`src/rtl/lemmings_crowd_ctrl_if.sv`:
```
// Sensor, request and display signals between the lemming environment and the crowd controller.
// The master modport is the environment side; the slave modport is the controller side.
interface lemmings_crowd_ctrl_if;
  logic [3:0] bump_left;
  logic [3:0] bump_right;
  logic [3:0] ground;
  logic [3:0] dig_req;
  logic [3:0] walk_left;
  logic [3:0] walk_right;
  logic [3:0] aaah;
  logic [3:0] digging;
  logic [3:0] splat;
  logic       dig_busy;
  logic [1:0] dig_owner;

  modport master (
    output bump_left, bump_right, ground, dig_req,
    input  walk_left, walk_right, aaah, digging, splat, dig_busy, dig_owner
  );

  modport slave (
    input  bump_left, bump_right, ground, dig_req,
    output walk_left, walk_right, aaah, digging, splat, dig_busy, dig_owner
  );
endinterface

```
`src/rtl/lemmings_crowd_ctrl.sv`:
```
// Four Lemmings walkers sharing one dig tool through a round-robin arbiter.
// Moore outputs one cycle after the sampled inputs; a dig request is only granted while the tool is free, never queued.
module lemmings_crowd_ctrl #(
  parameter int FALL_LIMIT = 20,
  parameter int CNT_W      = 5
) (
  input logic                  clk,
  input logic                  rst_n,
  lemmings_crowd_ctrl_if.slave bus
);
  typedef enum logic [2:0] {WL, WR, FALL_L, FALL_R, DIG_L, DIG_R, SPLAT} state_t;

  localparam logic [CNT_W-1:0] LIMIT = CNT_W'(FALL_LIMIT);

  state_t           state        [4];
  state_t           state_nxt    [4];
  logic [CNT_W-1:0] fall_cnt     [4];
  logic [CNT_W-1:0] fall_cnt_nxt [4];

  logic [1:0] last_grant;
  logic [1:0] winner;
  logic [1:0] idx;
  logic       found;
  logic [3:0] eligible;
  logic [3:0] grant;

  logic [3:0] walk_left;
  logic [3:0] walk_right;
  logic [3:0] aaah;
  logic [3:0] digging;
  logic [3:0] splat;
  logic       dig_busy;
  logic [1:0] dig_owner;

  // Arbiter: eligibility uses the registered busy flag, so a hand-off always leaves one idle cycle.
  always_comb begin
    eligible = '0;
    for (int i = 0; i < 4; i++) begin
      eligible[i] = (state[i] == WL || state[i] == WR) && bus.ground[i] &&
                    bus.dig_req[i] && !dig_busy;
    end
  end

  always_comb begin
    grant  = '0;
    found  = 1'b0;
    winner = last_grant;
    idx    = '0;
    for (int k = 1; k <= 4; k++) begin
      idx = last_grant + 2'(k);
      if (!found && eligible[idx]) begin
        found       = 1'b1;
        winner      = idx;
        grant[idx]  = 1'b1;
      end
    end
  end

  always_ff @(posedge clk or negedge rst_n) begin
    if (!rst_n) begin
      for (int i = 0; i < 4; i++) begin
        state[i]    <= WL;
        fall_cnt[i] <= '0;
      end
      last_grant <= 2'd3;
    end else begin
      for (int i = 0; i < 4; i++) begin
        state[i]    <= state_nxt[i];
        fall_cnt[i] <= fall_cnt_nxt[i];
      end
      if (found) begin
        last_grant <= winner;
      end
    end
  end

  always_comb begin
    for (int i = 0; i < 4; i++) begin
      state_nxt[i]    = state[i];
      fall_cnt_nxt[i] = '0;
      case (state[i])
        WL: begin
          if (!bus.ground[i])        state_nxt[i] = FALL_L;
          else if (grant[i])         state_nxt[i] = DIG_L;
          else if (bus.bump_left[i]) state_nxt[i] = WR;
        end
        WR: begin
          if (!bus.ground[i])         state_nxt[i] = FALL_R;
          else if (grant[i])          state_nxt[i] = DIG_R;
          else if (bus.bump_right[i]) state_nxt[i] = WL;
        end
        FALL_L, FALL_R: begin
          if (!bus.ground[i]) begin
            fall_cnt_nxt[i] = (fall_cnt[i] >= LIMIT) ? LIMIT : fall_cnt[i] + 1'b1;
          end else if (fall_cnt[i] >= LIMIT) begin
            state_nxt[i] = SPLAT;
          end else begin
            state_nxt[i] = (state[i] == FALL_L) ? WL : WR;
          end
        end
        DIG_L: if (!bus.ground[i]) state_nxt[i] = FALL_L;
        DIG_R: if (!bus.ground[i]) state_nxt[i] = FALL_R;
        default: state_nxt[i] = state[i];
      endcase
    end
  end

  always_comb begin
    walk_left  = '0;
    walk_right = '0;
    aaah       = '0;
    digging    = '0;
    splat      = '0;
    dig_owner  = '0;
    for (int i = 0; i < 4; i++) begin
      walk_left[i]  = (state[i] == WL);
      walk_right[i] = (state[i] == WR);
      aaah[i]       = (state[i] == FALL_L) || (state[i] == FALL_R);
      digging[i]    = (state[i] == DIG_L) || (state[i] == DIG_R);
      splat[i]      = (state[i] == SPLAT);
      if (digging[i]) begin
        dig_owner = 2'(i);
      end
    end
    dig_busy = |digging;
  end

  assign bus.walk_left  = walk_left;
  assign bus.walk_right = walk_right;
  assign bus.aaah       = aaah;
  assign bus.digging    = digging;
  assign bus.splat      = splat;
  assign bus.dig_busy   = dig_busy;
  assign bus.dig_owner  = dig_owner;
endmodule
```
`src/flat_wrapper.sv`:
```
// flat-port wrapper written by rule: the top's interface ports become plain ports
module lemmings_crowd_ctrl_flat 
#(
  parameter int FALL_LIMIT = 20,
  parameter int CNT_W      = 5
)
  (clk, rst_n, bus_bump_left, bus_bump_right, bus_ground, bus_dig_req, bus_walk_left, bus_walk_right, bus_aaah, bus_digging, bus_splat, bus_dig_busy, bus_dig_owner);
  lemmings_crowd_ctrl_if bus_i ();
  input logic clk;
  input logic rst_n;
  input wire logic [$bits(bus_i.bump_left)-1:0] bus_bump_left;
  input wire logic [$bits(bus_i.bump_right)-1:0] bus_bump_right;
  input wire logic [$bits(bus_i.ground)-1:0] bus_ground;
  input wire logic [$bits(bus_i.dig_req)-1:0] bus_dig_req;
  output wire logic [$bits(bus_i.walk_left)-1:0] bus_walk_left;
  output wire logic [$bits(bus_i.walk_right)-1:0] bus_walk_right;
  output wire logic [$bits(bus_i.aaah)-1:0] bus_aaah;
  output wire logic [$bits(bus_i.digging)-1:0] bus_digging;
  output wire logic [$bits(bus_i.splat)-1:0] bus_splat;
  output wire logic [$bits(bus_i.dig_busy)-1:0] bus_dig_busy;
  output wire logic [$bits(bus_i.dig_owner)-1:0] bus_dig_owner;
  assign bus_i.bump_left = bus_bump_left;
  assign bus_i.bump_right = bus_bump_right;
  assign bus_i.ground = bus_ground;
  assign bus_i.dig_req = bus_dig_req;
  assign bus_walk_left = bus_i.walk_left;
  assign bus_walk_right = bus_i.walk_right;
  assign bus_aaah = bus_i.aaah;
  assign bus_digging = bus_i.digging;
  assign bus_splat = bus_i.splat;
  assign bus_dig_busy = bus_i.dig_busy;
  assign bus_dig_owner = bus_i.dig_owner;
  lemmings_crowd_ctrl #(.FALL_LIMIT(FALL_LIMIT), .CNT_W(CNT_W)) u_core (.clk(clk), .rst_n(rst_n), .bus(bus_i));
endmodule
```
`config.mk`:
```
export PLATFORM = ihp-sg13g2
export DESIGN_NAME = lemmings_crowd_ctrl_flat
export DESIGN_NICKNAME = d
export VERILOG_FILES = /design/src/rtl/lemmings_crowd_ctrl_if.sv /design/src/rtl/lemmings_crowd_ctrl.sv /design/src/flat_wrapper.sv
export SDC_FILE = /design/constraint.sdc
export NUM_CORES = 1
export LEC_CHECK = 0
export BUFFER_PORTS_ARGS = -buffer_cell sg13g2_buf_2
export CAP_MARGIN = 20
export CORE_MARGIN = 20
export CORE_UTILIZATION = 50
export DETAILED_ROUTE_END_ITERATION = 8
export PLACE_DENSITY = 0.77
export RECOVER_POWER = 100
export SLEW_MARGIN = 25
export SYNTH_ARGS = -nofsm -noshare
export SYNTH_HDL_FRONTEND = slang
export SYNTH_SLANG_ARGS = --single-unit
```
`constraint.sdc`:
```
create_clock -name clk -period 3 [get_ports clk]
set_clock_uncertainty 0.2 [all_clocks]
set_input_delay 0.15 -clock clk [delete_from_list [all_inputs] [get_ports clk]]
set_output_delay 0.15 -clock clk [all_outputs]
set_load 0.01 [all_outputs]
```
`ihp-sg13g2_excerpts/config.mk`:
```
# From ihp-sg13g2/config.mk (excerpt)
# The design's config.mk overrides what is set with ?=.
export DONT_USE_CELLS += \
sg13g2_lgcp_1 \
sg13g2_sighold \
sg13g2_slgcp_1 \
sg13g2_dfrbp_2
export MIN_ROUTING_LAYER    ?= Metal2
export MAX_ROUTING_LAYER    ?= Metal5
```
`ihp-sg13g2_excerpts/tech.lef`:
```
# From ihp-sg13g2/lef/sg13g2_tech.lef (excerpt)
LAYER Metal2
  TYPE ROUTING ;
  DIRECTION VERTICAL ;
  PITCH 0.48 ;
  WIDTH 0.20 ;
END Metal2
LAYER Metal3
  TYPE ROUTING ;
  DIRECTION HORIZONTAL ;
  PITCH 0.42 ;
  WIDTH 0.20 ;
END Metal3
LAYER Metal4
  TYPE ROUTING ;
  DIRECTION VERTICAL ;
  PITCH 0.48 ;
  WIDTH 0.20 ;
END Metal4
LAYER Metal5
  TYPE ROUTING ;
  DIRECTION HORIZONTAL ;
  PITCH 0.42 ;
  WIDTH 0.20 ;
END Metal5
# From ihp-sg13g2/lef/sg13g2_stdcell.lef (excerpt)
SITE CoreSite
  CLASS CORE ;
  SIZE 0.48 BY 3.78 ;
END CoreSite
```
`ihp-sg13g2_excerpts/setRC.tcl`:
```
# From ihp-sg13g2/setRC.tcl (excerpt)
# kohm/um and pF/um, for estimates until the routed wires are extracted.
set_layer_rc -layer Metal2 -resistance 2.53519E-03 -capacitance 1.69121E-04
set_layer_rc -layer Metal3 -resistance 1.54329E-03 -capacitance 1.82832E-04
set_layer_rc -layer Metal4 -resistance 6.31424E-04 -capacitance 1.66454E-04
set_layer_rc -layer Metal5 -resistance 6.84051E-04 -capacitance 8.57431E-05
set_wire_rc -signal -resistance 2.07259E-03 -capacitance 1.73072E-04
set_wire_rc -clock -resistance 2.48603E-03 -capacitance 1.44812E-04
```
`ihp-sg13g2_excerpts/cells.lib`:
```
/* Excerpt of the cell library that the flow read, with its values unchanged. Cells: for some kinds
   of gate, the type with the most instances after synthesis (run 1). It also covers part of the
   worst setup path after layout (run 1). Some of that path's arcs have their delay table, in full.
   Other cells, attributes and tables are omitted. */
/* ihp-sg13g2/lib/sg13g2_stdcell_typ_1p20V_25C.lib */
library (sg13g2_stdcell_typ_1p20V_25C) {
  delay_model : table_lookup;
  capacitive_load_unit (1,pf);
  leakage_power_unit : "1pW";
  time_unit : "1ns";
  voltage_unit : "1V";
  input_threshold_pct_fall : 50;
  input_threshold_pct_rise : 50;
  nom_temperature : 25;
  nom_voltage : 1.2;
  output_threshold_pct_fall : 50;
  output_threshold_pct_rise : 50;
  slew_lower_threshold_pct_fall : 20;
  slew_lower_threshold_pct_rise : 20;
  slew_upper_threshold_pct_fall : 80;
  slew_upper_threshold_pct_rise : 80;
  operating_conditions (sg13g2_stdcell_typ_1p20V_25C) {
    process : 1;
    temperature : 25;
    voltage : 1.2;
  }
  lu_table_template (TIMING_DELAY_7x7ds1) {
    variable_1 : input_net_transition;
    variable_2 : total_output_net_capacitance;
  }
  cell (sg13g2_a21oi_1) {
    area : 9.072;
    cell_leakage_power : 114.477;
    pin (Y) {
      direction : "output";
      function : "!((A1*A2)+B1)";
    }
    pin (A1) {
      direction : "input";
      capacitance : 0.00301392;
    }
    pin (A2) {
      direction : "input";
      capacitance : 0.00304949;
    }
    pin (B1) {
      direction : "input";
      capacitance : 0.00287829;
    }
  }
  cell (sg13g2_dfrbpq_1) {
    area : 48.9888;
    cell_leakage_power : 510.516;
    pin (Q) {
      direction : "output";
      function : "IQ";
    }
    pin (CLK) {
      direction : "input";
      capacitance : 0.00276968;
    }
    pin (D) {
      direction : "input";
      capacitance : 0.00141962;
    }
    pin (RESET_B) {
      direction : "input";
      capacitance : 0.00508666;
    }
    ff (IQ,IQN) {
      clear : "RESET_B'";
      clocked_on : "CLK";
      next_state : "D";
    }
  }
  cell (sg13g2_nand2_1) {
    area : 7.2576;
    cell_leakage_power : 81.2456;
    pin (Y) {
      direction : "output";
      function : "!(A*B)";
    }
    pin (A) {
      direction : "input";
      capacitance : 0.00288593;
    }
    pin (B) {
      direction : "input";
      capacitance : 0.00297812;
    }
  }
  cell (sg13g2_nand3b_1) {
    area : 12.7008;
    pin (Y) {
      direction : "output";
      function : "!(!A_N*B*C)";
      timing () {
        related_pin : "C";
        timing_sense : negative_unate;
        timing_type : combinational;
        cell_fall (TIMING_DELAY_7x7ds1) {
          index_1 ("0.0186, 0.0966, 0.174, 0.3294, 0.6408, 1.263, 2.5074");
          index_2 ("0.001, 0.0234, 0.039, 0.0648, 0.108, 0.18, 0.3");
          values ( \
            "0.0602347, 0.196311, 0.289526, 0.443685, 0.701302, 1.13078, 1.84671", \
            "0.0852217, 0.226951, 0.320666, 0.475036, 0.733121, 1.16292, 1.87931", \
            "0.10193, 0.253028, 0.347963, 0.502714, 0.761096, 1.19073, 1.90678", \
            "0.125252, 0.297875, 0.3982, 0.556315, 0.81563, 1.24579, 1.96327", \
            "0.156048, 0.372453, 0.48493, 0.655241, 0.923731, 1.35708, 2.07363", \
            "0.194118, 0.488339, 0.623842, 0.820704, 1.115, 1.57035, 2.29791", \
            "0.252543, 0.653643, 0.835225, 1.07949, 1.42691, 1.93549, 2.71271" \
          );
        }
      }
    }
    pin (A_N) {
      direction : "input";
      capacitance : 0.00222256;
    }
    pin (B) {
      direction : "input";
      capacitance : 0.00297309;
    }
    pin (C) {
      direction : "input";
      capacitance : 0.00298984;
    }
  }
  cell (sg13g2_nor2_1) {
    area : 7.2576;
    cell_leakage_power : 82.9235;
    pin (Y) {
      direction : "output";
      function : "!(A+B)";
    }
    pin (A) {
      direction : "input";
      capacitance : 0.00304068;
    }
    pin (B) {
      direction : "input";
      capacitance : 0.00291906;
    }
  }
  cell (sg13g2_nor4_1) {
    area : 10.8864;
    pin (Y) {
      direction : "output";
      function : "!(A+B+C+D)";
      timing () {
        related_pin : "C";
        timing_sense : negative_unate;
        timing_type : combinational;
        cell_rise (TIMING_DELAY_7x7ds1) {
          index_1 ("0.0186, 0.0966, 0.174, 0.3294, 0.6408, 1.263, 2.5074");
          index_2 ("0.001, 0.0234, 0.039, 0.0648, 0.108, 0.18, 0.3");
          values ( \
            "0.0976314, 0.364548, 0.54786, 0.850522, 1.35733, 2.20188, 3.60953", \
            "0.121566, 0.390387, 0.574334, 0.877756, 1.38513, 2.22972, 3.63807", \
            "0.138547, 0.414868, 0.598958, 0.902999, 1.41077, 2.25563, 3.66303", \
            "0.163263, 0.464243, 0.65016, 0.954189, 1.46602, 2.3075, 3.71508", \
            "0.196513, 0.553397, 0.750414, 1.06015, 1.56927, 2.41505, 3.82401", \
            "0.248166, 0.692321, 0.918785, 1.25439, 1.78005, 2.62844, 4.03674", \
            "0.331906, 0.897811, 1.17703, 1.5711, 2.1554, 3.04668, 4.46944" \
          );
        }
      }
    }
    pin (A) {
      direction : "input";
      capacitance : 0.00298675;
    }
    pin (B) {
      direction : "input";
      capacitance : 0.003003;
    }
    pin (C) {
      direction : "input";
      capacitance : 0.00297233;
    }
    pin (D) {
      direction : "input";
      capacitance : 0.00283259;
    }
  }
  cell (sg13g2_o21ai_1) {
    area : 9.072;
    cell_leakage_power : 126.64;
    pin (Y) {
      direction : "output";
      function : "!((A1+A2)*B1)";
    }
    pin (A1) {
      direction : "input";
      capacitance : 0.00337155;
    }
    pin (A2) {
      direction : "input";
      capacitance : 0.0033406;
    }
    pin (B1) {
      direction : "input";
      capacitance : 0.00320963;
    }
  }
}
```
== Yosys cells after proc, flatten, opt, wreduce, memory -nomap -nowiden ==
Cells that the tools add are included.

* Bits in registers: 34
* Bits of input ports: 18
* Logic and storage cells: 220

* Add/subtract/negate cells: 7
* $lt $le $gt $ge: 12
* Equality and inequality tests: 44
* Multiplexer cells: 90
* Bitwise operators: 4
* Reduce and logical (&&, ||, !) cells: 54

{| class="wikitable"
|+ Operator list
! cell !! number
|-
| $mux 3 || 40
|-
| $mux 5 || 12
|-
| $pmux 3 s5 || 4
|-
| $eq 3x3->1 const B || 12
|-
| $ne 4x3->1 const B || 8
|-
| $eq 3x2->1 const B || 8
|-
| $ne 2x2->1 const B || 12
|-
| $reduce_and 6->1 || 4
|-
| $add 5x1->5 const B || 4
|-
| $ge 5x5->1 const B || 4
|-
| $reduce_bool 5->1 || 4
|-
| $logic_and 1x1->1 || 19
|-
| $mux 1 || 17
|-
| $mux 4 || 4
|-
| $eq 3x1->1 const B || 4
|-
| $logic_not 3->1 || 4
|-
| $logic_or 1x1->1 || 12
|-
| $lt 2x3->1 const B || 4
|-
| $or 4x4->4 || 3
|-
| $mux 2 || 5
|-
| $bmux 1 s2 || 4
|-
| $demux 1 s2 || 4
|-
| $ge 2x1->1 const B || 4
|-
| $reduce_or 2->1 || 4
|-
| other kinds (7) || 11
|}

== Logic depth before layout (Yosys ltp) ==
Gate-level depths: netlist (run 1).

* Depth after elaboration: 20
* Depth in mapped cells: 9

== Worst setup path before layout (run 1) ==
OpenSTA, ideal clock, no wires.

* Path kind: reg-to-reg
* Start: reg u_core.state[1] in the netlist's numbering
* End: reg u_core.state[3] in the netlist's numbering
* Library setup time: 119 ps
* Arrival time: 1104 ps
* Data required time: 2681 ps
* Setup slack: 1577 ps
* Cell stages (with the launch flop): 9
* Buffers on the path: 1
* Clock period less this slack: 1423 ps
* Cells stage by stage: dfrbpq_1 buf_16 nand2b_2 inv_4 nor4_2 and2_1 nand3b_1 and4_1 a21o_1

* Cells in the longest elaborated chain, start to end: 20
* Elaborated cells on any way between the ends: 46

{| class="wikitable"
|+ Ends and longest elaborated chain
! item !! line !! source
|-
| start, declared || lemmings_crowd_ctrl.sv:15 || <nowiki>state_t state [4];</nowiki>
|-
| start signal, assigned by index || lemmings_crowd_ctrl.sv:68 || <nowiki>state[i] <= state_nxt[i];</nowiki>
|-
| $eq 3x3->1 || lemmings_crowd_ctrl.sv:119 || <nowiki>digging[i] = (state[i] == DIG_L) || (state[i] == DIG_R);</nowiki>
|-
| $logic_or 1x1->1 * || lemmings_crowd_ctrl.sv:119 ||
|-
| via bus_digging[3] || flat_wrapper.sv:18 || <nowiki>output wire logic [$bits(bus_i.digging)-1:0] bus_digging;</nowiki>
|-
| $reduce_or 4->1 * || lemmings_crowd_ctrl.sv:125 || <nowiki>dig_busy = |digging;</nowiki>
|-
| $logic_not 1->1 * || lemmings_crowd_ctrl.sv:40 || <nowiki>bus.dig_req[i] && !dig_busy;</nowiki>
|-
| $logic_and 1x1->1 || lemmings_crowd_ctrl.sv:40 ||
|-
| $bmux 1 s2 || lemmings_crowd_ctrl.sv:51 || <nowiki>if (!found && eligible[idx]) begin</nowiki>
|-
| $mux 1 (not written as such) || lemmings_crowd_ctrl.sv:51 ||
|-
| (+5 left out) || n/a ||
|-
| $logic_and 1x1->1 || lemmings_crowd_ctrl.sv:51 ||
|-
| $mux 1 || lemmings_crowd_ctrl.sv:51 ||
|-
| $logic_not 1->1 || lemmings_crowd_ctrl.sv:51 ||
|-
| $logic_and 1x1->1 || lemmings_crowd_ctrl.sv:51 ||
|-
| $mux 4 * || lemmings_crowd_ctrl.sv:51 ||
|-
| $mux 3 (on tied branches) || lemmings_crowd_ctrl.sv:89, lemmings_crowd_ctrl.sv:84 ||
|-
| $mux 3 (on tied branches) || lemmings_crowd_ctrl.sv:88, lemmings_crowd_ctrl.sv:83 ||
|-
| $pmux 3 s5 || lemmings_crowd_ctrl.sv:81 || <nowiki>case (state[i])</nowiki>
|}

The timed path passes the listed nets; every way through them passes the cells marked *. The select of a mux whose other input is x is not followed.
A chain may end at the register's enable or synchronous reset.

== Worst setup path after layout (run 1) ==
* Start: reg u_core.state[7] in the netlist's numbering
* End: reg u_core.state[3] in the netlist's numbering

* Cells in the longest elaborated chain, start to end: 20
* Elaborated cells on any way between the ends: 46

{| class="wikitable"
|+ Ends and longest elaborated chain
! item !! line
|-
| $eq 3x3->1, or another cell as far along || lemmings_crowd_ctrl.sv:119
|-
| $logic_or 1x1->1 (on tied branches) || lemmings_crowd_ctrl.sv:119, lemmings_crowd_ctrl.sv:39
|-
| $reduce_or 4->1 / $logic_and 1x1->1 (equally long branches) || lemmings_crowd_ctrl.sv:125, lemmings_crowd_ctrl.sv:39
|-
| $logic_not 1->1 / $logic_and 1x1->1 (equally long branches) || lemmings_crowd_ctrl.sv:40, lemmings_crowd_ctrl.sv:39
|-
| $logic_and 1x1->1 || lemmings_crowd_ctrl.sv:40
|-
| $bmux 1 s2 || lemmings_crowd_ctrl.sv:51
|-
| $mux 1 (not written as such) || lemmings_crowd_ctrl.sv:51
|-
| $mux 1 || lemmings_crowd_ctrl.sv:51
|-
| (+4 left out) || n/a
|-
| $logic_and 1x1->1 || lemmings_crowd_ctrl.sv:51
|-
| $mux 1 || lemmings_crowd_ctrl.sv:51
|-
| $logic_not 1->1 || lemmings_crowd_ctrl.sv:51
|-
| $logic_and 1x1->1 || lemmings_crowd_ctrl.sv:51
|-
| $mux 4 * || lemmings_crowd_ctrl.sv:51
|-
| $mux 3 (on tied branches) || lemmings_crowd_ctrl.sv:89, lemmings_crowd_ctrl.sv:84
|-
| $mux 3 (on tied branches) || lemmings_crowd_ctrl.sv:88, lemmings_crowd_ctrl.sv:83
|-
| $pmux 3 s5 || lemmings_crowd_ctrl.sv:81
|}

Every way passes the cells marked *; elsewhere a longest branch is shown, timed or not. The select of a mux whose other input is x is not followed.

== Cells and area after synthesis (run 1), for the excerpt's cell types ==
{| class="wikitable"
|+ Cells by type
! cell !! number !! total area (um2)
|-
| dfrbpq_1 || 34 || 1665.6
|-
| o21ai_1 || 25 || 226.8
|-
| nor2_1 || 25 || 181.4
|-
| nand2_1 || 23 || 166.9
|-
| a21oi_1 || 18 || 163.3
|-
| nand3b_1 || 2 || 25.4
|-
| nor4_1 || 2 || 21.8
|-
| types not in the excerpt (27) || 125 || 1298.9
|-
| all cells || 254 || 3750.2
|}

== Slew, load and delay along the final worst setup path (run 1) ==
Loads are pin plus wire capacitance. Wire resistance can move a delay away from a plain table lookup.

* Path kind: reg-to-reg
* Clock arrival at the launching flip-flop: 0.2239 ns

{| class="wikitable"
|+ Arc by arc
! cell !! timing arc !! edges !! input wire delay (ns) !! slew at the input (ns) !! load (pF) !! cell delay (ns)
|-
| dfrbpq_1 || CLK->Q || rise->rise || 0.0000 || 0.0425 || 0.0259 || 0.2400
|-
| nand2b_1 || A_N->Y || rise->rise || 0.0001 || 0.1110 || 0.0178 || 0.1387
|-
| inv_1 || A->Y || rise->fall || 0.0003 || 0.0947 || 0.0167 || 0.0933
|-
| nor4_1 || C->Y || fall->rise || 0.0002 || 0.0729 || 0.0218 || 0.3634
|-
| and2_1 || A->X || rise->rise || 0.0002 || 0.4077 || 0.0084 || 0.1844
|-
| nand3b_1 || C->Y || rise->fall || 0.0000 || 0.0566 || 0.0187 || 0.1821
|-
| and4_1 || D->X || fall->fall || 0.0003 || 0.1778 || 0.0075 || 0.1625
|-
| a21o_1 || B1->X || fall->fall || 0.0001 || 0.0390 || 0.0040 || 0.1073
|}

* Arrival time: 1.6969 ns
* Data required time: 2.9081 ns
* Setup slack: 1.2113 ns

==> results of run 1 <==
[final cells by class]
| cell class | instances | area [um^2] |
|---|---|---|
| fill | 390 | 2870 |
| multi-input combinational | 195 | 1850 |
| sequential | 34 | 1670 |
| timing repair buffer | 55 | 508 |
| clock buffer | 9 | 131 |
| inverter | 22 | 129 |
| clock inverter | 6 | 32.7 |
[power groups by stage]
stage / Sequential (mW) / Combinational (mW) / Clock (mW)
after floorplan: 0.707 / 0.149 / 0
after global placement: 0.718 / 0.216 / 0
after detailed placement: 0.719 / 0.216 / 0
after CTS: 0.712 / 0.224 / 0.233
after global routing: 0.717 / 0.236 / 0.253
final: 0.711 / 0.212 / 0.228
[synth_stat cells (3+ instances only)]
library cell,count,area (um^2)
a21o_1,8,102
a21oi_1,18,163
a22oi_1,5,54.2
and2_1,13,118
dfrbpq_1,34,1670
inv_1,17,92.5
inv_2,3,21.8
nand2_1,23,167
nand2b_1,9,81.6
nand3_1,15,136
nand4_1,10,109
nor2_1,25,181
nor2b_1,3,27.2
nor3_1,13,118
o21ai_1,25,227
xnor2_1,4,58.1
xor2_1,4,58.1
[worst max-delay path, delay by kind of cell, from the launching register on]
kind | cells | cell delay (ns)
buf+inv | 1 | 0.09
compound gates | 1 | 0.11
simple gates | 5 | 1.02
flops | 1 | 0.24
[how the worst min path moves through the flow]
stage                                               end  slack [ns]  cells past startpoint
final                      u_core.state[10]$_DFFE_PN0P_        0.06                      4
after global routing       u_core.state[10]$_DFFE_PN0P_        0.08                      4
after CTS                  u_core.state[10]$_DFFE_PN0P_        0.06                      4
after detailed placement  u_core.fall_cnt[13]$_DFF_PN0_        0.07                      1
after global placement    u_core.fall_cnt[18]$_DFF_PN0_        0.06                      1
after floorplan             u_core.state[1]$_DFFE_PN0P_        0.01                      1
[registers in the layout, summed over array words and instances (netlist names)]
signal             cells
u_core.last_grant      2
u_core.fall_cnt       20
u_core.state          12
[metrics by stage]
step,total power [mW],util (%)
global placement,0.934,57.0
global route,1.21,60.1
finish,1.15,60.1
CTS,1.17,61.1
detailed placement,0.935,57.0
floorplan,0.856,-
[logic make-up after synthesis]
group,after synthesis
buf+inv,25
flops,34
xor+xnor,8
mux,1
simple gates,128
compound gates,58
[metal layers]
layer	vias to the layer above	wire length [um]
Metal1	1043	-
Metal2	862	4110
Metal3	24	2990
Metal4	2	94
Metal5	-	8
[what timing repair did]
item,in CTS,in global routing
hold buffers,8,0
gates resized for setup,0,0
endpoints found under the hold margin,18,0
==> impl_metrics.py, run 1 <==
metrics = {
    "power_and_ir_drop": {
        "pwr_density_cell_mw_per_mm2": 267,
        "internal_power_uw": 879,
        "swShare_pct": 23.7,
        "irDropWorstVdd_uv": 2120,
        "p_switching_uw": 272,
        "clock_power_share_pct": 19.8,
        "power_frac_comb_pct": 18.4,
        "p_leak_nw": 199,
        "p_seq_share_pct": 61.8,
    },
    "logic_synthesis": {
        "synth_comb_area_leader": "simple AND/OR/NAND/NOR gates",
        "synth_seq_cells": 34,
        "synth_cells": 254,
        "synthMuxAreaShare_pct": 0.484,
        "syn-num-nets": 272,
        "synth_xor_area_share_pct": 3.10,
        "synth.distinct_cells": 34,
        "syn_avg_cell_area_um2": 14.8,
        "yosysWarnings": 1,
        "synth-compound-area-share_pct": 15.3,
        "ys_seq_area_share_pct": 44.4,
        "syn-cell-area_mm2": 0.00375,
        "synth_ff_type": "dfrbpq_1",
        "yosys.area_share.simple_pct": 31.2,
    },
    "critical_path": {
        "reg2reg_from": "u_core.state[7]$_DFFE_PN0P_",
        "crit_path_end": "u_core.state[3]$_DFFE_PN0P_",
        "reg2reg_depth": 7,
        "worst-path-max-fanout": 7,
        "r2r_slack_ns": 1.21,
        "cp_data_arrival_time_ns": 1.70,
        "cp_data_required_time_ns": 2.91,
        "path_class": "reg2reg",
        "crit_start": "u_core.state[7]$_DFFE_PN0P_",
        "startpoint_type": "flop",
        "cp_cell_sequence": "nand2b_1 > inv_1 > nor4_1 > and2_1 > nand3b_1 > and4_1 > a21o_1",
        "max_stage_delay_ns": 0.36,
        "worst_setup_path_end_kind": "flop",
        "worstReg2RegEnd": "u_core.state[3]$_DFFE_PN0P_",
        "critical_path.slowest_cell": "nor4_1",
    },
    "grt": {
        "use_metal4_pct": 0,
        "gr-usage-metal3_pct": 9.19,
        "track_usage_pct": 6.33,
        "grt_max_degree": 9,
        "overflow": 0,
        "busiest_layer": "Metal2",
        "gr-usage-metal2_pct": 17.2,
        "grt_pass1_wl_um": 11400,
        "antenna_found_initial": 0,
        "grt_pass1_vias": 1984,
    },
    "sta": {
        "setup_slack_ns": 1.21,
        "rsz0062_at_grt": "no",
        "slew-limit-headroom_pct": 83.7,
        "worstMarginPinSlew_ns": 0.408,
        "fanout_violations": 0,
        "finalMaxSlewViolations": 0,
        "tns_ns": 0,
        "whs_ns": 0.0616,
        "finalCritPeriodShare_pct": 59.6,
        "clock.fmax_mhz": 559,
        "hold_viol_final": 0,
        "min_period_ns": 1.79,
        "setup_viol": 0,
    },
    "flow_run": {
        "maxCapViolations": 0,
    },
    "final_layout": {
        "layout.cells.non_filler": 321,
        "layout_common_cells": "dfrbpq_1 (34), nor2_1 (27), buf_1 (27), inv_1 (25), o21ai_1 (25)",
        "layout-drive-gt1-share_pct": 10.6,
        "design_area_mm2": 0.00432,
        "final_common_cell": "dfrbpq_1",
        "final_nets": 335,
        "n_antenna_cell": 0,
        "area_growth_pct": 15.1,
    },
    "detailed_routing": {
        "ant_nets": 0,
        "drt-initial-drc-count": 73,
        "via_count": 1931,
        "wl_per_cell_um": 22.4,
        "routed_wl_um": 7200,
        "viasPerCell": 6.02,
        "drcViolationCount": 0,
        "dr.pass1.iters": 4,
    },
    "clock_network": {
        "cts.clk_slew.worst_paths_ns": 0.04,
        "post-cts-setup-buffers": 0,
        "cts_tree": "built",
        "cts_root_buffer": "buf_4",
        "cts-buffers-inserted": 9,
        "htreeDepth": 3,
        "insertion_delay_ns": 0.22,
        "clock_sinks": 34,
        "cts_buffer_depth": 2,
    },
    "placed_design": {
        "dp_slack_ns": 1.46,
        "dpl-instance-area_mm2": 0.00410,
        "dp.cells": 298,
        "gp_congestion": 0.499,
        "portBuffers": 40,
        "hpwl_um": 5630,
    },
    "floorplan": {
        "die_h_um": 127,
        "ios": 41,
        "tap_cells": 0,
        "initial_core_util_pct": 52.2,
        "die_x_um": 127,
        "rows": 22,
        "dieArea_mm2": 0.0160,
        "core-area_mm2": 0.00719,
    },
    "run_status": {
        "status": "completed",
    },
    "worst_hold_path": {
        "hp-class": "in2reg",
        "min_from": "bus_bump_right[0]",
    },
}
Power figures use the tool's default switching activity.
==> run 2, diff against run 1 <==
- clock period: 3 -> 1.7 ns (I/O delays scaled with it)
==> run 2 against run 1 <==
Register-to-register slack lost 1.1 ns. Critical path type unchanged. First-iteration DRC count shrank 18%. Final cell count grew 0.93%. Maximum frequency grew 13%. Power grew 76%. Critical path depth is the same. Global-route usage grew 0.12 points. Clock power grew 73%. Critical endpoint unchanged. Sequential share of layout area shrank 0.50 points. Die area is the same. Combinational power grew 80%.
==> impl_metrics.py, run 2 (same netlist as run 1, synthesis figures left out) <==
metrics = {
    "run_status": {
        "status": "completed",
    },
    "critical_path": {
        "path_class": "reg2reg",
        "worst-path-max-fanout": 5,
        "worst_setup_path_end_kind": "flop",
        "cp_data_required_time_ns": 1.62,
        "startpoint_type": "flop",
        "cp_data_arrival_time_ns": 1.51,
    },
    "detailed_routing": {
        "ant_nets": 0,
        "viasPerCell": 6.13,
        "drt-initial-drc-count": 60,
        "dr.pass1.iters": 4,
        "drcViolationCount": 0,
        "via_count": 1985,
        "routed_wl_um": 7230,
        "wl_per_cell_um": 22.3,
    },
    "sta": {
        "worstMarginPinSlew_ns": 0.259,
        "fanout_violations": 0,
        "tns_ns": 0,
        "finalCritPeriodShare_pct": 93.4,
        "min_period_ns": 1.59,
        "setup_viol": 0,
        "clock.fmax_mhz": 630,
        "finalMaxSlewViolations": 0,
        "hold_viol_final": 0,
        "slew-limit-headroom_pct": 89.7,
        "rsz0062_at_grt": "no",
    },
    "floorplan": {
        "tap_cells": 0,
        "dieArea_mm2": 0.0160,
        "initial_core_util_pct": 52.2,
        "die_h_um": 127,
        "ios": 41,
        "core-area_mm2": 0.00719,
        "die_x_um": 127,
        "rows": 22,
    },
    "grt": {
        "grt_pass1_wl_um": 11600,
        "antenna_found_initial": 0,
        "overflow": 0,
        "grt_max_degree": 9,
        "track_usage_pct": 6.45,
        "grt_pass1_vias": 1953,
    },
    "placed_design": {
        "gp_congestion": 0.496,
        "portBuffers": 40,
        "hpwl_um": 5660,
        "dp.cells": 300,
    },
    "final_layout": {
        "final_nets": 338,
        "final_common_cell": "dfrbpq_1",
        "layout_common_cells": "dfrbpq_1 (34), buf_1 (28), nor2_1 (25), o21ai_1 (25), inv_1 (24)",
        "layout-drive-gt1-share_pct": 12.0,
        "top_regs": "u_core.fall_cnt: 20 flops, u_core.state: 12 flops, u_core.last_grant: 2 flops",
        "layout.cells.non_filler": 324,
        "fillers": 403,
        "top_register": "u_core.fall_cnt",
        "area_growth_pct": 16.6,
        "n_antenna_cell": 0,
        "largest_register_ffs": 20,
    },
    "clock_network": {
        "cts_root_buffer": "buf_4",
        "cts_tree": "built",
        "postCtsHoldBufs": 9,
        "htreeDepth": 3,
        "insertion_delay_ns": 0.23,
        "cts.clk_slew.worst_paths_ns": 0.04,
        "post-cts-setup-buffers": 0,
        "clock_sinks": 34,
        "cts_resized": 0,
        "cts_buffer_depth": 2,
        "cts-buffers-inserted": 9,
    },
    "power_and_ir_drop": {
        "power_mw": 2.03,
        "irDropWorstVdd_uv": 4750,
        "pwr_density_cell_mw_per_mm2": 465,
        "p_leak_nw": 195,
    },
    "worst_hold_path": {
        "hp-class": "in2reg",
    },
    "flow_run": {
        "maxCapViolations": 0,
    },
}
==> run 2: per-stage QoR <==
| stage | cell area (um^2) | hold slack [ns] | utilization (%) | setup slack [ns] |
|---|---|---|---|---|
| 2_1_floorplan | 3750 | -0.0507 | - | 0.277 |
| 6_report | 4370 | 0.0129 | 60.9 | 0.112 |
| 5_1_grt | 4370 | 0.0305 | 60.9 | 0.0447 |
| 3_5_place_dp | 4110 | 0.0348 | 57.2 | 0.139 |
| 4_1_cts | 4420 | 0.00464 | 61.5 | 0.137 |
| 3_3_place_gp | 4110 | 0.0460 | 57.2 | 0.237 |
==> run 2: worst max-delay path, cell delays in order (launching register included) <==
cell	delay, ns
dfrbpq_1	0.23
nand2b_1	0.10
inv_1	0.11
nor4_2	0.28
and2_1	0.17
nand3b_1	0.16
and4_1	0.14
a21o_1	0.10
==> run 2: per-layer routing <==
layer	vias up	track usage (%)	wire length, um
Metal1	1049	-	-
Metal4	0	0	220
Metal5	-	0	0
Metal2	881	17.6	4000
Metal3	55	9.33	3010
==> run 2: path summary, 6_finish.rpt <==
kind                                                  to  slack [ns]                    startpoint  cells after the start
max reg2reg                  u_core.state[3]$_DFFE_PN0P_        0.11   u_core.state[4]$_DFFE_PN0P_                      7
max                          u_core.state[3]$_DFFE_PN0P_        0.11   u_core.state[4]$_DFFE_PN0P_                      7
max in group asynchronous   u_core.fall_cnt[3]$_DFF_PN0_        0.68                         rst_n                      3
min in group asynchronous  u_core.fall_cnt[15]$_DFF_PN0_        0.32                         rst_n                      2
min reg2reg                 u_core.fall_cnt[3]$_DFF_PN0_        0.08  u_core.fall_cnt[4]$_DFF_PN0_                      1
min                          u_core.state[3]$_DFFE_PN0P_        0.01             bus_bump_right[2]                      5
==> run 2: final cells by class <==
cell class / instances / area (um^2) / share of cell area (%)
Multi-Input combinational cell: 195 / 1870 / 42.7
Clock buffer: 9 / 131 / 2.99
Inverter: 22 / 134 / 3.07
Timing Repair Buffer: 58 / 541 / 12.4
Clock inverter: 6 / 32.7 / 0.747
Sequential cell: 34 / 1670 / 38.1
==> run 2: power by group <==
group | internal (mW) | switching, mW
Clock | 0.204 | 0.190
Sequential | 1.19 | 0.0675
Combinational | 0.166 | 0.216
==> run 3, diff against run 2 <==
- CELL_PAD_IN_SITES_DETAIL_PLACEMENT: default -> 1
- CELL_PAD_IN_SITES_GLOBAL_PLACEMENT: default -> 1
- CORE_UTILIZATION: 50 -> 44
- PLACE_DENSITY: 0.77 -> 0.86
- SKIP_CTS_REPAIR_TIMING: default -> 1
==> run 3 against run 2 <==
Via count increased by 1.8%. Critical path type unchanged. Clock power increased by 3%. Die area increased by 9.2%. Worst setup slack improved by 0.0064 ns. Critical endpoint unchanged. Final cell count increased by 0.31%. Worst hold slack improved by 0.0058 ns. Largest power group unchanged. Sequential power about the same. Maximum frequency increased by 0.41%. Combinational power increased by 2%. Critical path depth unchanged. Count of clock-buffer cells in the layout unchanged.
==> impl_metrics.py, run 3 (same netlist as run 1, synthesis figures left out) <==
metrics = {
    "critical_path": {
        "worst-path-max-fanout": 7,
        "cp_data_required_time_ns": 1.61,
        "cp_data_arrival_time_ns": 1.49,
        "worst_setup_path_end_kind": "flop",
        "path_class": "reg2reg",
        "reg2reg_from": "u_core.state[7]$_DFFE_PN0P_",
        "r2r_slack_ns": 0.12,
        "max_stage_delay_ns": 0.24,
        "cp_cell_sequence": "nand2b_1 > inv_4 > nor4_2 > and2_1 > nand3b_1 > and4_1 > a21o_1",
        "reg2reg_depth": 7,
        "critical_path.slowest_cell": "dfrbpq_1",
        "worstReg2RegEnd": "u_core.state[3]$_DFFE_PN0P_",
        "startpoint_type": "flop",
        "crit_start": "u_core.state[7]$_DFFE_PN0P_",
    },
    "detailed_routing": {
        "ant_nets": 0,
        "via_count": 2020,
        "drt-initial-drc-count": 64,
        "dr.pass1.iters": 4,
        "wl_per_cell_um": 25.1,
        "drcViolationCount": 0,
        "routed_wl_um": 8150,
        "viasPerCell": 6.22,
    },
    "power_and_ir_drop": {
        "irDropWorstVdd_uv": 2940,
        "pwr_density_cell_mw_per_mm2": 469,
        "p_leak_nw": 211,
    },
    "sta": {
        "tns_ns": 0,
        "finalCritPeriodShare_pct": 93.0,
        "fanout_violations": 0,
        "min_period_ns": 1.58,
        "rsz0062_at_grt": "no",
        "whs_ns": 0.0186,
        "hold_viol_final": 0,
        "worstMarginPinSlew_ns": 0.250,
        "setup_viol": 0,
        "finalMaxSlewViolations": 0,
        "clock.fmax_mhz": 632,
        "slew-limit-headroom_pct": 90.0,
    },
    "grt": {
        "track_usage_pct": 6.37,
        "grt_max_degree": 9,
        "busiest_layer": "Metal2",
        "grt_pass1_wl_um": 12500,
        "use_metal4_pct": 0,
        "overflow": 0,
        "gr-usage-metal3_pct": 10.6,
        "gr-usage-metal2_pct": 15.5,
        "grt_pass1_vias": 2090,
        "antenna_found_initial": 0,
    },
    "final_layout": {
        "layout-drive-gt1-share_pct": 12.0,
        "final_common_cell": "dfrbpq_1",
        "layout_common_cells": "dfrbpq_1 (34), buf_1 (28), nor2_1 (26), o21ai_1 (25), inv_1 (24)",
        "top_regs": "u_core.fall_cnt: 20 flops, u_core.state: 12 flops, u_core.last_grant: 2 flops",
        "n_antenna_cell": 0,
        "final_nets": 339,
        "top_register": "u_core.fall_cnt",
        "final_util_pct": 54.6,
        "area_growth_pct": 16.7,
        "largest_register_ffs": 20,
    },
    "clock_network": {
        "cts_tree": "built",
        "clock_sinks": 34,
        "cts_buffer_depth": 2,
        "cts-buffers-inserted": 9,
        "cts_root_buffer": "buf_4",
        "htreeDepth": 3,
        "insertion_delay_ns": 0.23,
        "cts.clk_slew.worst_paths_ns": 0.04,
    },
    "floorplan": {
        "dieArea_mm2": 0.0175,
        "core-area_mm2": 0.00801,
        "ios": 41,
        "tap_cells": 0,
        "rows": 23,
        "initial_core_util_pct": 46.8,
        "die_x_um": 132,
        "die_h_um": 132,
    },
    "flow_run": {
        "maxCapViolations": 0,
    },
    "worst_hold_path": {
        "min_from": "bus_bump_right[2]",
        "hp-class": "in2reg",
        "whs_path_depth": 5,
        "holdPathEnd": "u_core.state[3]$_DFFE_PN0P_",
    },
    "placed_design": {
        "hpwl_um": 6380,
        "portBuffers": 40,
        "gp_congestion": 0.527,
    },
    "run_status": {
        "status": "completed",
    },
}
==> run 3: changes by cell type in the layout (fill, tap and decap cells not counted) <==
| cell | delta |
|---|---|
| nor2_2 | -1 |
| buf_2 | +1 |
| nor2_1 | +1 |
==> run 3: power breakdown <==
part / total, mW / switching, mW / internal [mW]
Sequential: 1.26 / 0.0722 / 1.19
Clock: 0.407 / 0.202 / 0.204
Combinational: 0.389 / 0.223 / 0.166
==> run 3: final cells by class <==
cell class              count  area (um^2)
clock inverters             6         32.7
repair buffers             59          550
fillers                   591         3630
multi-input cells         195         1870
inverters                  22          134
clock buffers               9          131
flip-flops and latches     34         1670
==> run 3: worst max-delay path by stage <==
stage	to	slack, ns	cells after the start
after detailed placement	u_core.state[3]$_DFFE_PN0P_	0.13	7
after global routing	u_core.state[3]$_DFFE_PN0P_	0.003	7
after floorplan	u_core.state[3]$_DFFE_PN0P_	0.28	8
after global placement	u_core.state[3]$_DFFE_PN0P_	0.21	7
after CTS	u_core.state[3]$_DFFE_PN0P_	0.09	7
final	u_core.state[3]$_DFFE_PN0P_	0.12	7
==> run 3: metrics by stage <==
step	power, mW	cell area (um^2)	setup slack, ns	instances
2_1_floorplan	1.51	3750	0.277	254
3_3_place_gp	1.66	4120	0.213	301
3_5_place_dp	1.66	4120	0.125	301
4_1_cts	2.07	4280	0.0928	316
5_1_grt	2.16	4380	0.00295	325
6_report	2.05	4380	0.119	325
==> run 3: metal layers <==
layer   part of all wire (%)  wire (um)
Metal2                    52       4200
Metal3                    47       3800
Metal4                   1.9        152
Metal5                     0          0
==> run 3: worst max-delay path, delay by kind of cell (launching register included) <==
kind	cells	cell delay, ns
buffers and inverters	1	0.06
and+or+nand+nor	5	0.86
DFF	1	0.24
AOI/OAI and AO/OA	1	0.10
